===== src/rtl/bridge_rshift_pkg.sv =====
// Shared types and helpers for the rotating/requantising ping-pong bridge.
package bridge_rshift_pkg;

  localparam int ELEM_WIDTH_DEF     = 16;
  localparam int ELEMS_PER_WORD_DEF = 8;
  localparam int NUM_SLOTS_DEF      = 4;
  localparam int WORD_W             = ELEM_WIDTH_DEF * ELEMS_PER_WORD_DEF;
  localparam int ROT_W              = $clog2(NUM_SLOTS_DEF + 1);

  typedef enum logic [1:0] {
    BANK_EMPTY,
    BANK_FILLING,
    BANK_FULL,
    BANK_DRAINING
  } bank_state_t;

  typedef logic [NUM_SLOTS_DEF-1:0][WORD_W-1:0] tile_t;

  // Zero beats make no sense for a tile; more than one full turn repeats data.
  function automatic int clamp_rotations(input int rot, input int slots);
    if (rot == 0) return 1;
    if (rot > slots) return slots;
    return rot;
  endfunction

endpackage


===== src/rtl/bridge_elem_shifter.sv =====
// Per-element arithmetic right shift; BRIDGE_RSHIFT_ROUND_EN adds
// round-half-up with saturation to the signed element range.
module bridge_elem_shifter #(
  parameter int ELEM_WIDTH = 16,
  parameter int SHIFT_W    = 5
) (
  input  logic [ELEM_WIDTH-1:0] elem,
  input  logic [SHIFT_W-1:0]    shift,
  output logic [ELEM_WIDTH-1:0] result
);

`ifdef BRIDGE_RSHIFT_ROUND_EN
  logic signed [ELEM_WIDTH:0] bias, wide, shifted;

  always_comb begin
    bias = '0;
    if (shift != '0) bias = {{ELEM_WIDTH{1'b0}}, 1'b1} << (shift - SHIFT_W'(1));
    wide    = {elem[ELEM_WIDTH-1], elem} + bias;
    shifted = wide >>> shift;
    // Extra headroom bit disagrees with the sign bit only on overflow.
    if (shifted[ELEM_WIDTH] != shifted[ELEM_WIDTH-1])
      result = shifted[ELEM_WIDTH] ? {1'b1, {(ELEM_WIDTH-1){1'b0}}}
                                   : {1'b0, {(ELEM_WIDTH-1){1'b1}}};
    else
      result = shifted[ELEM_WIDTH-1:0];
  end
`else
  assign result = $signed(elem) >>> shift;
`endif

endmodule


===== src/rtl/bridge_rshift_pingpong.sv =====
// Ping-pong tile bridge: collects projection words into two banks and replays
// each full bank as right-rotated, right-shifted beats (BRIDGE_RSHIFT_ROUND_EN
// selects rounding/saturating requantisation in the element shifter).
module bridge_rshift_pingpong #(
  parameter int ELEM_WIDTH     = bridge_rshift_pkg::ELEM_WIDTH_DEF,
  parameter int ELEMS_PER_WORD = bridge_rshift_pkg::ELEMS_PER_WORD_DEF,
  parameter int NUM_SLOTS      = bridge_rshift_pkg::NUM_SLOTS_DEF,
  parameter int SHIFT_W        = 5,
  parameter int ROT_W          = $clog2(NUM_SLOTS + 1)
) (
  input  logic                                          clk,
  input  logic                                          rst_n,
  input  logic                                          in_valid,
  output logic                                          in_ready,
  input  logic [ELEM_WIDTH*ELEMS_PER_WORD-1:0]          in_data,
  input  logic                                          in_last,
  input  logic [SHIFT_W-1:0]                            cfg_shift,
  input  logic [ROT_W-1:0]                              cfg_rotations,
  output logic                                          out_valid,
  input  logic                                          out_ready,
  output logic [NUM_SLOTS*ELEM_WIDTH*ELEMS_PER_WORD-1:0] out_data,
  output logic [ROT_W-1:0]                              out_rot_idx,
  output logic                                          out_last
);
  import bridge_rshift_pkg::*;

  localparam int WW     = ELEM_WIDTH * ELEMS_PER_WORD;
  localparam int SLOT_W = $clog2(NUM_SLOTS);

  logic [NUM_SLOTS-1:0][WW-1:0] bank_data [2];
  logic [SHIFT_W-1:0]           bank_shift [2];
  logic [ROT_W-1:0]             bank_rot [2];
  bank_state_t                  st [2], st_nxt [2];

  logic              wb, rb, wb_nxt, in_ready_q;
  logic [SLOT_W-1:0] ws;
  logic [ROT_W-1:0]  k;
  logic              in_fire, tile_close, out_fire, beat_last;
  logic [NUM_SLOTS-1:0][WW-1:0] shifted;

  assign in_ready   = in_ready_q;
  assign in_fire    = in_valid && in_ready_q;
  assign tile_close = in_fire && (in_last || ws == SLOT_W'(NUM_SLOTS - 1));
  assign wb_nxt     = tile_close ? ~wb : wb;
  assign out_valid  = (st[rb] == BANK_FULL) || (st[rb] == BANK_DRAINING);
  assign out_fire   = out_valid && out_ready;
  assign beat_last  = (k == bank_rot[rb] - ROT_W'(1));

  // Write and read sides never target the same bank in the same cycle:
  // writes need EMPTY/FILLING, reads need FULL/DRAINING.
  always_comb begin
    st_nxt = st;
    if (in_fire)  st_nxt[wb] = tile_close ? BANK_FULL : BANK_FILLING;
    if (out_fire) st_nxt[rb] = beat_last ? BANK_EMPTY : BANK_DRAINING;
  end

  always_ff @(posedge clk or negedge rst_n) begin
    if (!rst_n) begin
      st         <= '{BANK_EMPTY, BANK_EMPTY};
      bank_data  <= '{'0, '0};
      bank_shift <= '{'0, '0};
      bank_rot   <= '{'0, '0};
      wb         <= 1'b0;
      rb         <= 1'b0;
      ws         <= '0;
      k          <= '0;
      in_ready_q <= 1'b0;
    end else begin
      st         <= st_nxt;
      in_ready_q <= (st_nxt[wb_nxt] == BANK_EMPTY) || (st_nxt[wb_nxt] == BANK_FILLING);
      if (in_fire) begin
        bank_data[wb][ws] <= in_data;
        ws <= tile_close ? '0 : ws + SLOT_W'(1);
        if (tile_close) begin
          for (int j = 0; j < NUM_SLOTS; j++)
            if (j > int'(ws)) bank_data[wb][j] <= '0;
          bank_shift[wb] <= cfg_shift;
          bank_rot[wb]   <= ROT_W'(clamp_rotations(int'(cfg_rotations), NUM_SLOTS));
          wb             <= ~wb;
        end
      end
      if (out_fire) begin
        if (beat_last) begin
          k  <= '0;
          rb <= ~rb;
        end else begin
          k <= k + ROT_W'(1);
        end
      end
    end
  end

  // Output slot j shows stored slot (j - k) mod NUM_SLOTS.
  for (genvar j = 0; j < NUM_SLOTS; j++) begin : g_slot
    int            src;
    logic [WW-1:0] word;

    always_comb begin
      src = j - int'(k);
      if (src < 0) src = src + NUM_SLOTS;
      word = bank_data[rb][src[SLOT_W-1:0]];
    end

    bridge_elem_shifter #(
      .ELEM_WIDTH (ELEM_WIDTH),
      .SHIFT_W    (SHIFT_W)
    ) u_sh [ELEMS_PER_WORD-1:0] (
      .elem   (word),
      .shift  (bank_shift[rb]),
      .result (shifted[j])
    );
  end

  assign out_data    = out_valid ? shifted : '0;
  assign out_rot_idx = k;
  assign out_last    = out_valid && beat_last;

endmodule

===== config.mk =====
export PLATFORM = asap7
export DESIGN_NAME = bridge_rshift_pingpong
export DESIGN_NICKNAME = d
export VERILOG_FILES = /design/src/rtl/bridge_rshift_pkg.sv /design/src/rtl/bridge_elem_shifter.sv /design/src/rtl/bridge_rshift_pingpong.sv
export SDC_FILE = /design/constraint.sdc
export NUM_CORES = 2
export LEC_CHECK = 0
export ABC_AREA = 1
export BUFFER_PORTS_ARGS = -buffer_cell BUFx2_ASAP7_75t_R
export CORE_MARGIN = 1
export CORE_UTILIZATION = 64
export CORNER = WC
export CTS_BUF_LIST = BUFx4_ASAP7_75t_R
export DETAILED_ROUTE_END_ITERATION = 10
export PLACE_DENSITY = 0.88
export SLEW_MARGIN = 20
export SYNTH_ARGS = -nofsm -noshare
export SYNTH_HDL_FRONTEND = slang
export SYNTH_SLANG_ARGS = --single-unit

===== constraint.sdc =====
# times in ps, capacitances in fF
create_clock -name clk -period 620 [get_ports clk]
set_input_delay 31 -clock clk [delete_from_list [all_inputs] [get_ports clk]]
set_output_delay 31 -clock clk [all_outputs]
set_load 1 [all_outputs]

===== asap7_excerpts/config.mk =====
# From asap7/config.mk (excerpt)
# A value set with ?= is a default, which the design's own settings replace.
export DONT_USE_CELLS          = *x1p*_ASAP7* *xp*_ASAP7*
export DONT_USE_CELLS          += SDF* ICG*
export MIN_ROUTING_LAYER       ?= M2
export MIN_CLK_ROUTING_LAYER   ?= M4
export MAX_ROUTING_LAYER       ?= M7

===== asap7_excerpts/tech.lef =====
# From asap7/lef/asap7_tech_1x_201209.lef (excerpt)
LAYER M2
  TYPE ROUTING ;
  DIRECTION HORIZONTAL ;
  WIDTH 0.018 ;
  PITCH 0.045 0.036 ;
END M2
LAYER M3
  TYPE ROUTING ;
  DIRECTION VERTICAL ;
  PITCH 0.036 ;
  WIDTH 0.018 ;
END M3
LAYER M4
  TYPE ROUTING ;
  DIRECTION HORIZONTAL ;
  PITCH 0.048 ;
  WIDTH 0.024 ;
END M4
LAYER M5
  TYPE ROUTING ;
  DIRECTION VERTICAL ;
  PITCH 0.048 ;
  WIDTH 0.024 ;
END M5
LAYER M6
  TYPE ROUTING ;
  DIRECTION HORIZONTAL ;
  PITCH 0.064 ;
  WIDTH 0.032 ;
END M6
LAYER M7
  TYPE ROUTING ;
  DIRECTION VERTICAL ;
  PITCH 0.064 ;
  WIDTH 0.032 ;
  TYPE ROUTING ;
  DIRECTION VERTICAL ;
END M7
# From asap7/lef/asap7sc7p5t_28_R_1x_220121a.lef (excerpt)
SITE asap7sc7p5t
  CLASS CORE ;
  SIZE 0.054 BY 0.270 ;
END asap7sc7p5t

===== asap7_excerpts/setRC.tcl =====
# From asap7/setRC.tcl (excerpt)
# Resistance in kohm and capacitance in fF, per um of wire. Final timing uses extracted values instead.
set_layer_rc -layer M2 -resistance 4.62311E-02 -capacitance 1.84542E-01
set_layer_rc -layer M3 -resistance 3.63251E-02 -capacitance 1.53955E-01
set_layer_rc -layer M4 -resistance 2.03083E-02 -capacitance 1.89434E-01
set_layer_rc -layer M5 -resistance 1.93005E-02 -capacitance 1.71593E-01
set_layer_rc -layer M6 -resistance 1.18619E-02 -capacitance 1.76146E-01
set_layer_rc -layer M7 -resistance 1.25311E-02 -capacitance 1.47030E-01
set_wire_rc -signal -resistance 3.23151E-02 -capacitance 1.73323E-01
set_wire_rc -clock -resistance 5.13971E-02 -capacitance 1.44549E-01

===== asap7_excerpts/cells.lib =====
/* Excerpt of the cell library that the flow read, with its values unchanged. It holds, for a
   selection of cell families, the type with the most total area after synthesis. It also covers
   part of the worst setup path after synthesis. Some of that path's arcs have their delay table, in
   full. All files have the units and conditions of the first. Other cells, attributes and tables
   are omitted. */
/* asap7/lib/NLDM/asap7sc7p5t_AO_RVT_SS_nldm_211120.lib.gz */
library (asap7sc7p5t_AO_RVT_SS_nldm_211120) {
  delay_model : table_lookup;
  capacitive_load_unit (1,ff);
  leakage_power_unit : "1pW";
  time_unit : "1ps";
  voltage_unit : "1V";
  nom_temperature : 100;
  nom_voltage : 0.63;
  operating_conditions (PVT_0P63V_100C) {
    process : 1;
    temperature : 100;
    voltage : 0.63;
  }
  lu_table_template (delay_template_7x7_x1) {
    variable_1 : input_net_transition;
    variable_2 : total_output_net_capacitance;
  }
  cell (AOI21x1_ASAP7_75t_R) {
    area : 0.11664;
    leakage_power () {
      value : 1808.77;
    }
    pin (Y) {
      direction : output;
      function : "(!A1 * !B) + (!A2 * !B)";
      max_capacitance : 23.04;
      timing () {
        related_pin : "A1";
        timing_sense : negative_unate;
        timing_type : combinational;
        cell_fall (delay_template_7x7_x1) {
          index_1 ("5, 10, 20, 40, 80, 160, 320");
          index_2 ("0.36, 0.72, 1.44, 2.88, 5.76, 11.52, 23.04");
          values ( \
            "9.40709, 11.0413, 14.2591, 20.6166, 33.2281, 58.3377, 108.507", \
            "11.0285, 12.6618, 15.9026, 22.3608, 34.879, 59.9621, 110.098", \
            "14.0961, 15.9777, 19.2885, 25.5205, 38.274, 63.3401, 113.51", \
            "18.4353, 21.0085, 25.3524, 32.6028, 45.2972, 70.2686, 120.333", \
            "24.279, 27.6946, 33.7085, 43.4918, 59.0219, 84.4382, 133.883", \
            "32.2665, 36.8277, 44.8589, 58.2014, 79.2388, 111.276, 161.906", \
            "43.0923, 49.2941, 59.9585, 77.8291, 106.349, 150.086, 216.06" \
          );
        }
      }
    }
    pin (A1) {
      direction : input;
      capacitance : 1.02945;
    }
    pin (A2) {
      direction : input;
      capacitance : 0.885352;
    }
    pin (B) {
      direction : input;
      capacitance : 1.06635;
    }
  }
}
/* asap7/lib/NLDM/asap7sc7p5t_INVBUF_RVT_SS_nldm_220122.lib.gz */
library (asap7sc7p5t_INVBUF_RVT_SS_nldm_211120) {
  lu_table_template (delay_template_7x7_x1) {
    variable_1 : input_net_transition;
    variable_2 : total_output_net_capacitance;
  }
  cell (BUFx12f_ASAP7_75t_R) {
    area : 0.26244;
    pin (Y) {
      direction : output;
      function : "A";
      max_capacitance : 368.64;
      timing () {
        related_pin : "A";
        timing_sense : positive_unate;
        timing_type : combinational;
        cell_fall (delay_template_7x7_x1) {
          index_1 ("5, 10, 20, 40, 80, 160, 320");
          index_2 ("5.76, 11.52, 23.04, 46.08, 92.16, 184.32, 368.64");
          values ( \
            "23.6918, 27.183, 32.9669, 43.2012, 62.624, 100.929, 177.244", \
            "25.4986, 28.969, 34.8363, 45.0602, 64.4995, 102.77, 179.099", \
            "29.0593, 32.5401, 38.3437, 48.5893, 68.0338, 106.332, 182.655", \
            "35.9052, 39.4659, 45.3064, 55.5714, 74.96, 113.255, 189.539", \
            "45.8674, 49.6192, 55.7432, 66.1975, 85.6424, 123.823, 200.111", \
            "59.0847, 63.2252, 69.7302, 80.5908, 100.303, 138.447, 214.637", \
            "76.0352, 80.6907, 87.8992, 99.342, 119.361, 157.613, 233.772" \
          );
        }
      }
    }
    pin (A) {
      direction : input;
      capacitance : 2.17579;
    }
  }
}
/* asap7/lib/NLDM/asap7sc7p5t_OA_RVT_SS_nldm_211120.lib.gz */
library (asap7sc7p5t_OA_RVT_SS_nldm_211120) {
  cell (OAI21x1_ASAP7_75t_R) {
    area : 0.11664;
    leakage_power () {
      value : 1909.21;
    }
    pin (Y) {
      direction : output;
      function : "(!A1 * !A2) + (!B)";
      max_capacitance : 46.08;
    }
    pin (A1) {
      direction : input;
      capacitance : 1.02824;
    }
    pin (A2) {
      direction : input;
      capacitance : 0.874367;
    }
    pin (B) {
      direction : input;
      capacitance : 1.16756;
    }
  }
}
/* asap7/lib/NLDM/asap7sc7p5t_SEQ_RVT_SS_nldm_220123.lib */
library (asap7sc7p5t_SEQ_RVT_SS_nldm_220123) {
  lu_table_template (delay_template_7x7) {
    variable_1 : input_net_transition;
    variable_2 : total_output_net_capacitance;
  }
  cell (DFFASRHQNx1_ASAP7_75t_R) {
    area : 0.37908;
    leakage_power () {
      value : 4004.39;
    }
    pin (QN) {
      direction : output;
      function : "IQN";
      max_capacitance : 46.08;
      timing () {
        related_pin : "CLK";
        timing_sense : non_unate;
        timing_type : rising_edge;
        cell_fall (delay_template_7x7) {
          index_1 ("5, 10, 20, 40, 80, 160, 320");
          index_2 ("0.72, 1.44, 2.88, 5.76, 11.52, 23.04, 46.08");
          values ( \
            "80.3453, 89.6984, 103.894, 124.444, 157.11, 215.258, 327.35", \
            "82.1774, 91.5516, 105.75, 126.286, 158.988, 217.08, 329.112", \
            "85.879, 95.2297, 109.433, 129.978, 162.66, 220.817, 332.963", \
            "92.7843, 102.134, 116.347, 136.878, 169.595, 227.733, 339.94", \
            "103.8, 113.186, 127.4, 147.952, 180.674, 238.76, 350.848", \
            "119.48, 128.851, 143.06, 163.615, 196.357, 254.443, 366.515", \
            "141.763, 151.05, 165.217, 185.76, 218.484, 276.574, 388.898" \
          );
        }
      }
    }
    pin (CLK) {
      direction : input;
      capacitance : 0.433982;
    }
    pin (D) {
      direction : input;
      capacitance : 0.527811;
    }
    pin (RESETN) {
      direction : input;
      capacitance : 0.704025;
    }
    pin (SETN) {
      direction : input;
      capacitance : 1.02641;
    }
    ff (IQN,IQNN) {
      clear : "!SETN";
      clocked_on : "CLK";
      next_state : "!D";
      preset : "!RESETN";
    }
  }
}

==> Word level (Yosys, flattened, before mapping) <==
Cells that the tools add are included.
{ "op_classes": {"add_sub_neg": 11, "magnitude_cmp": 19, "eq_ne": 5, "shift": 32, "muxes": 79, "bitwise": 11, "n_reduce_logical": 14} }
{ "ops": {"columns": ["op", "n"], "rows": [
  ["$mux 1024", 8],
  ["$and 1024x1024->1024", 3],
  ["$mux 512", 6],
  ["$not 1024->1024", 3],
  ["$demux 512 s1", 4],
  ["$bmux 128 s2", 4],
  ["$bwmux 1024", 1],
  ["$mux 128", 5],
  ["$sshr 16x5->16", 32],
  ["$mux 384", 1],
  ["$demux 128 s2", 1],
  ["$mux 256", 1],
  ["$mux 2", 15],
  ["$mux 3", 10],
  ["$mux 5", 4],
  ["$lt 4x1->1 const B", 4],
  ["$lt 2x3->1 const B", 5],
  ["$add 2x1->2 const B", 5],
  ["$bwmux 10", 1],
  ["$mux 1", 9],
  ["$bwmux 4", 2],
  ["$mux 4", 2],
  ["$sub 1x3->4 const A", 2],
  ["$sub 2x3->4 const A", 2],
  ["22 further kinds", 41]
]} }
{ "totals": {"ff_bits": 1052, "inputBits": 141, "out_inout_bits": 518} }

==> Longest topological paths before layout <==
{ "logic_depth": {"word_depth": 18, "ltp_mapped": 15, "mapped_depth_nobuf": 11} }

==> Hierarchy <==
Synthesis repeated with hierarchy kept, for this count alone.
{ "unflattened": {"cells_unflattened": 13806, "area_unflattened_um2": 1583.315} }
{ "by_module_without_submodules": {"columns": ["mod", "n_inst", "cells_each", "area_per_inst_um2", "seq_area_each_um2"], "rows": [
  ["bridge_rshift_pingpong", 1, 8718, 1053.303, 398.034],
  ["bridge_elem_shifter", 32, 159, 16.563, 0.000]
]} }

==> Worst setup path after synthesis <==
Ideal clock, no wire load.
{ "synth_path": {"path_type": "register to output", "start": "register rb", "end": "output port out_data[193]", "arrival_time_ps": 502.4, "required_ps": 589.0, "setup_slack_ps": 86.6, "stages_incl_launch_ff": 15, "n_path_buf": 5, "path_cell_list": "DFFASRHQNx1 -> BUFx12f -> INVx4 -> BUFx12f -> BUFx12f -> BUFx6f -> BUFx6f -> NOR2x1 -> OAI21x1 -> AO21x1 -> AOI21x1 -> OAI21x1 -> AOI21x1 -> OAI21x1 -> OAI21x1"} }
{ "synth_between": {"elab_chain_cells": 8, "elab_cells_between_ends": 17} }
{ "synth_lines": {"columns": ["element", "line", "rtl"], "rows": [
  ["start: declaration", "bridge_rshift_pingpong.sv:35", "logic wb, rb, wb_nxt, in_ready_q;"],
  ["start signal: assignment", "bridge_rshift_pingpong.sv:85", "rb <= ~rb;"],
  ["$not 1->2 (not written as such) (*)", "bridge_rshift_pingpong.sv:45, bridge_rshift_pingpong.sv:101, bridge_rshift_pingpong.sv:109", null],
  ["$mux 512 (not written as such) (3 in a row)", "bridge_rshift_pingpong.sv:101", "word = bank_data[rb][src[SLOT_W-1:0]];"],
  ["$bmux 128 s2", "bridge_rshift_pingpong.sv:101", null],
  ["$mux 128 (not written as such)", "bridge_rshift_pingpong.sv:101", null],
  ["$sshr 16x5->16", "bridge_elem_shifter.sv:28", "assign result = $signed(elem) >>> shift;"],
  ["$mux 512 (*)", "bridge_rshift_pingpong.sv:114", "assign out_data = out_valid ? shifted : '0;"],
  ["end: declaration", "bridge_rshift_pingpong.sv:21", "output logic [NUM_SLOTS*ELEM_WIDTH*ELEMS_PER_WORD-1:0] out_data,"]
]} }
Every way passes the cells marked *; elsewhere a longest branch is shown, timed or not. The select of a mux whose other input is x is not followed.

==> Worst setup path in the final report <==
{ "layout_path": {"start": "register rb", "end": "output port out_data[96]"} }
The elaborated chain is that of the path after synthesis.

==> The excerpt's cells in the synthesized netlist <==
{ "synth_cells_by_type": {"columns": ["lib_cell", "n", "total_area_um2"], "rows": [
  ["DFFASRHQNx1", 1050, 398.034],
  ["OAI21x1", 2955, 344.671],
  ["AOI21x1", 2878, 335.690],
  ["BUFx12f", 15, 3.937],
  ["types not in the excerpt (30)", 7039, 625.817],
  ["all cells", 13937, 1708.149]
]} }

==> Cell delays on the worst setup path before layout <==
Ideal clock, no wire load.
{ "synth_launch": {"path_type": "register to output", "launch_clock_arrival_ps": 0.0} }
{ "synth_arcs": {"columns": ["lib_cell", "arc", "edges", "input_slew_ps", "output_load_fF", "arc_delay_ps", "t_out_ps"], "rows": [
  ["DFFASRHQNx1", "CLK->QN", "rise->fall", 0.0, 2.17, 95.1, 95.1],
  ["BUFx12f", "A->Y", "fall->fall", 52.6, 9.53, 41.4, 136.5],
  ["INVx4", "A->Y", "fall->rise", 17.5, 4.12, 15.8, 152.3],
  ["BUFx12f", "A->Y", "rise->rise", 19.4, 15.87, 32.8, 185.1],
  ["BUFx12f", "A->Y", "rise->rise", 26.5, 13.31, 33.6, 218.6],
  ["BUFx6f", "A->Y", "rise->rise", 23.5, 9.56, 35.4, 254.0],
  ["BUFx6f", "A->Y", "rise->rise", 28.8, 9.06, 36.6, 290.6],
  ["NOR2x1", "B->Y", "rise->fall", 27.8, 0.87, 18.4, 309.0],
  ["OAI21x1", "A2->Y", "fall->rise", 28.0, 1.55, 26.1, 335.2],
  ["AO21x1", "A2->Y", "rise->rise", 37.0, 2.04, 43.2, 378.4],
  ["AOI21x1", "A1->Y", "rise->fall", 35.8, 2.04, 27.0, 405.4],
  ["OAI21x1", "A1->Y", "fall->rise", 32.1, 1.77, 30.1, 435.5],
  ["AOI21x1", "A2->Y", "rise->fall", 40.5, 1.02, 20.3, 455.8],
  ["OAI21x1", "A1->Y", "fall->rise", 31.0, 1.17, 25.7, 481.5],
  ["OAI21x1", "B->Y", "rise->fall", 32.6, 1.00, 21.0, 502.4]
]} }
{ "synth_capture": {"arrival_time_ps": 502.4, "required_ps": 589.0, "setup_slack_ps": 86.6} }

==> results.cfg <==
[outcome]
status = finished, violations left
violations = negative setup slack

[grt]
grt_util_m2_pct = 52.4
grt-ovfl-total = 0
grt_pass1_vias = 139000
use_m4_pct = 23.1
grt_max_degree = 75
track_usage_pct = 25.0
grt_pass1_wl_um = 88900
use_m3_pct = 43.8
busiest_layer = M2

[yosys]
seq_area_frac_synth_pct = 23.3
synthesis.area_um2 = 1710
avgSynthCellArea_um2 = 0.123
synth_area_leaders = DFFASRHQNx1 (23%), OAI21x1 (20%), AOI21x1 (20%), NAND2x1 (7.1%), NOR2x1 (5.5%)
postSynthCellCount = 13900
ys_ff_latch = 1050
synth_most_common_cell = OAI21x1
synth_top_area_share_pct = 23.3
yosys-top-cells-count = OAI21x1 (2955), AOI21x1 (2878), NAND2x1 (1383)
synthFlopType = DFFASRHQNx1
yosysWarningCount = 1
ys_types = 34
async_flop_share_pct = 100
synth_area_leader_cell = DFFASRHQNx1

[routing]
drc = 0
wire_per_inst_um = 3.79
drt-vias-per-instance = 9.63
drt_iter0_drc = 5358
dr_wl_m3_um = 27400
m4RoutedLength_um = 18900
drt_wl_total_um = 65700
drt-pass1-iter-count = 8
vias = 167000
m2Wirelength_um = 15000
antenna_left = 0

[cts]
clockBufferDepth = 4
clkSinkCount = 1050
cts-root-buf = BUFx4
worstSkewPairLatency_ps = 229
ctsHtreeMaxLevel = 4
cts_tree = built
path_clk_slew_ps = 31
cts_made_buffers = 188

[floorplanning]
row_count = 191
start_util_pct = 64.2
ios = 659
die_h_um = 53.7
die_x_um = 53.7
coreArea_um2 = 2660
die_area_um2 = 2880

[critical_path]
critical_path_arrival_ps = 902
cp_slowest_stage_delay_ps = 105
path_max_fanout = 41
crit_path_start_kind = flip-flop
required_ps = 589
crit_path_top_delay_cell = DFFASRHQNx1
path_cells = BUFx2 -> BUFx4f -> BUFx16f -> NAND2x1 -> AOI21x1 -> OAI21x1 -> AOI21x1 -> OAI21x1 -> AOI21x1 -> NOR2x2 -> AOI21x1 -> OAI21x1 -> BUFx2
crit_top_cell = AOI21x1
path_class = flip-flop to output port
endpoint_kind = output port

[final_layout]
diodes = 0
finish.net_count = 16800
drive_gt1_share_pct = 27.8
syn2layout_area_growth_pct = 15.3
fin_cells = 17300

[sta]
max-slew-margin-rel_pct = 11.9
fin_crit_sh_pct = 150
max_freq_ghz = 1.07
worst_slack_ps = -313
grt_setup_unrepaired = true
fin_crit_ps = 933
finClkSkew_ps = 23.0
tightest_slew_ps = 282
hold_viol = 0
fin_hold_ws_ps = 8.27
setup_viol = 517
slew_violations = 0

[placed_design]
hpwl_um = 45800
portBuffers = 658
gp_congestion = 0.783
dpl.cell_count = 15900

[min_path]
min-delay-path-class = input pin to flip-flop

[job]
max_cap_violations = 0
cells by family (layout without fill, tap and decap cells):
logic type	Yosys count	after routing	share of synthesized area (%)
AOI/OAI and AO/OA	7536	7536	50.6
and+or+nand+nor	2972	2972	15.6
buffers and inverters	2371	4149	10.4
DFF	1050	1050	23.3
xor gates and xnor gates	7	7	0.0666
other	1	1050	0.00256
area by class of cell:
cell class	instances	area, um2
multi-input cells	10500	1140
fillers	9513	693
flip-flops and latches	1050	398
repair buffers	3314	315
tie cells	1050	45.9
clock buffers	253	25.8
inverters	524	24.5
well taps	575	16.8
clock inverters	57	3.40
repair inverters	1	0.0875
registers in the layout (all words and copies together), names as in the netlist:
signal and cells:
bank_shift 10, out_rot_idx 3, wb 1, ws 2, bank_rot 6, bank_data 1024, st 2, rb 1
in_ready 1
metrics by stage:
step | utilization (%) | setup WS [ps] | setup TNS, ps | instance area [um2]
6_report | 74.0 | -313 | -141437 | 1970
5_1_grt | 74.0 | -311 | -148431 | 1970
4_1_cts | 73.4 | -263 | -127137 | 1950
3_5_place_dp | 68.5 | -90.1 | -27768 | 1820
3_3_place_gp | 68.5 | -77.9 | -23580 | 1820
2_1_floorplan | - | 86.6 | 0 | 1750
per-layer routing:
layer	up-vias	part of all wire [%]
M1	52800	-
M2	84500	23
M3	24800	42
M4	4219	29
M5	692	4.8
M6	26	1.9
M7	-	0.082
cells in the final DEF, fill, tap and decap left out, types with 5 or more instances in the layout:
cell | netlist | routed
BUFx6f | 46 | 472
AND2x2 | 105 | 98
BUFx2 | 1216 | 2225
OA21x2 | 245 | 245
INVx4 | 2 | 5
NAND2x2 | 13 | 92
BUFx12f | 15 | 129
OR2x2 | 84 | 84
AO32x1 | 256 | 256
OAI21x1 | 2955 | 2955
AND2x4 | 0 | 7
DFFASRHQNx1 | 1050 | 1050
INVx1 | 510 | 497
AOI22x1 | 129 | 129
AND3x1 | 114 | 109
BUFx4f | 57 | 41
BUFx4 | 70 | 254
NOR2x1 | 1083 | 1054
BUFx10 | 0 | 16
NOR3x1 | 14 | 14
NAND2x1 | 1383 | 1304
BUFx16f | 0 | 8
AOI211x1 | 22 | 22
AO21x1 | 624 | 620
OA22x2 | 93 | 93
AOI21x1 | 2878 | 2878
BUFx5 | 66 | 65
NAND3x1 | 65 | 65
BUFx3 | 377 | 354
NOR2x2 | 8 | 37
OA211x2 | 334 | 334
XOR2x2 | 6 | 7
OR3x1 | 103 | 103
INVx2 | 10 | 68
TIEHIx1 | 1 | 1050
repair_timing:
item,CTS,global route
setup buffers,44,27
hold buffers,1033,12
setup endpoints to repair,517,517
endpoints found under the hold margin,2046,20
pin swaps,168,156
gates cloned,6,3
critical path: cells and delay by family, from the launching register on:
kind | cells | cell delay, ps
AO/OA/AOI/OAI | 7 | 211
buffers and inverters | 4 | 175
flip-flops | 1 | 105
AND/OR/NAND/NOR | 2 | 114
path summary, 6_finish.rpt:
check	from	endpoint	slack (ps)	depth (start not counted)
hold reg to reg	bank_data[352]	bank_data[352]	82	1
setup reg to reg	rb	out_rot_idx[0]	-25	13
min in group asynchronous	rst_n	bank_data[986]	18	7
max in group asynchronous	rst_n	bank_data[241]	432	8
hold / removal	in_data[9]	bank_data[777]	8	7
setup / recovery	rb	out_data[96]	-313	13
Power is left out: the tool's default activity adds up to more than one toggle a clock period on the data nets, which glitch-free logic cannot reach.
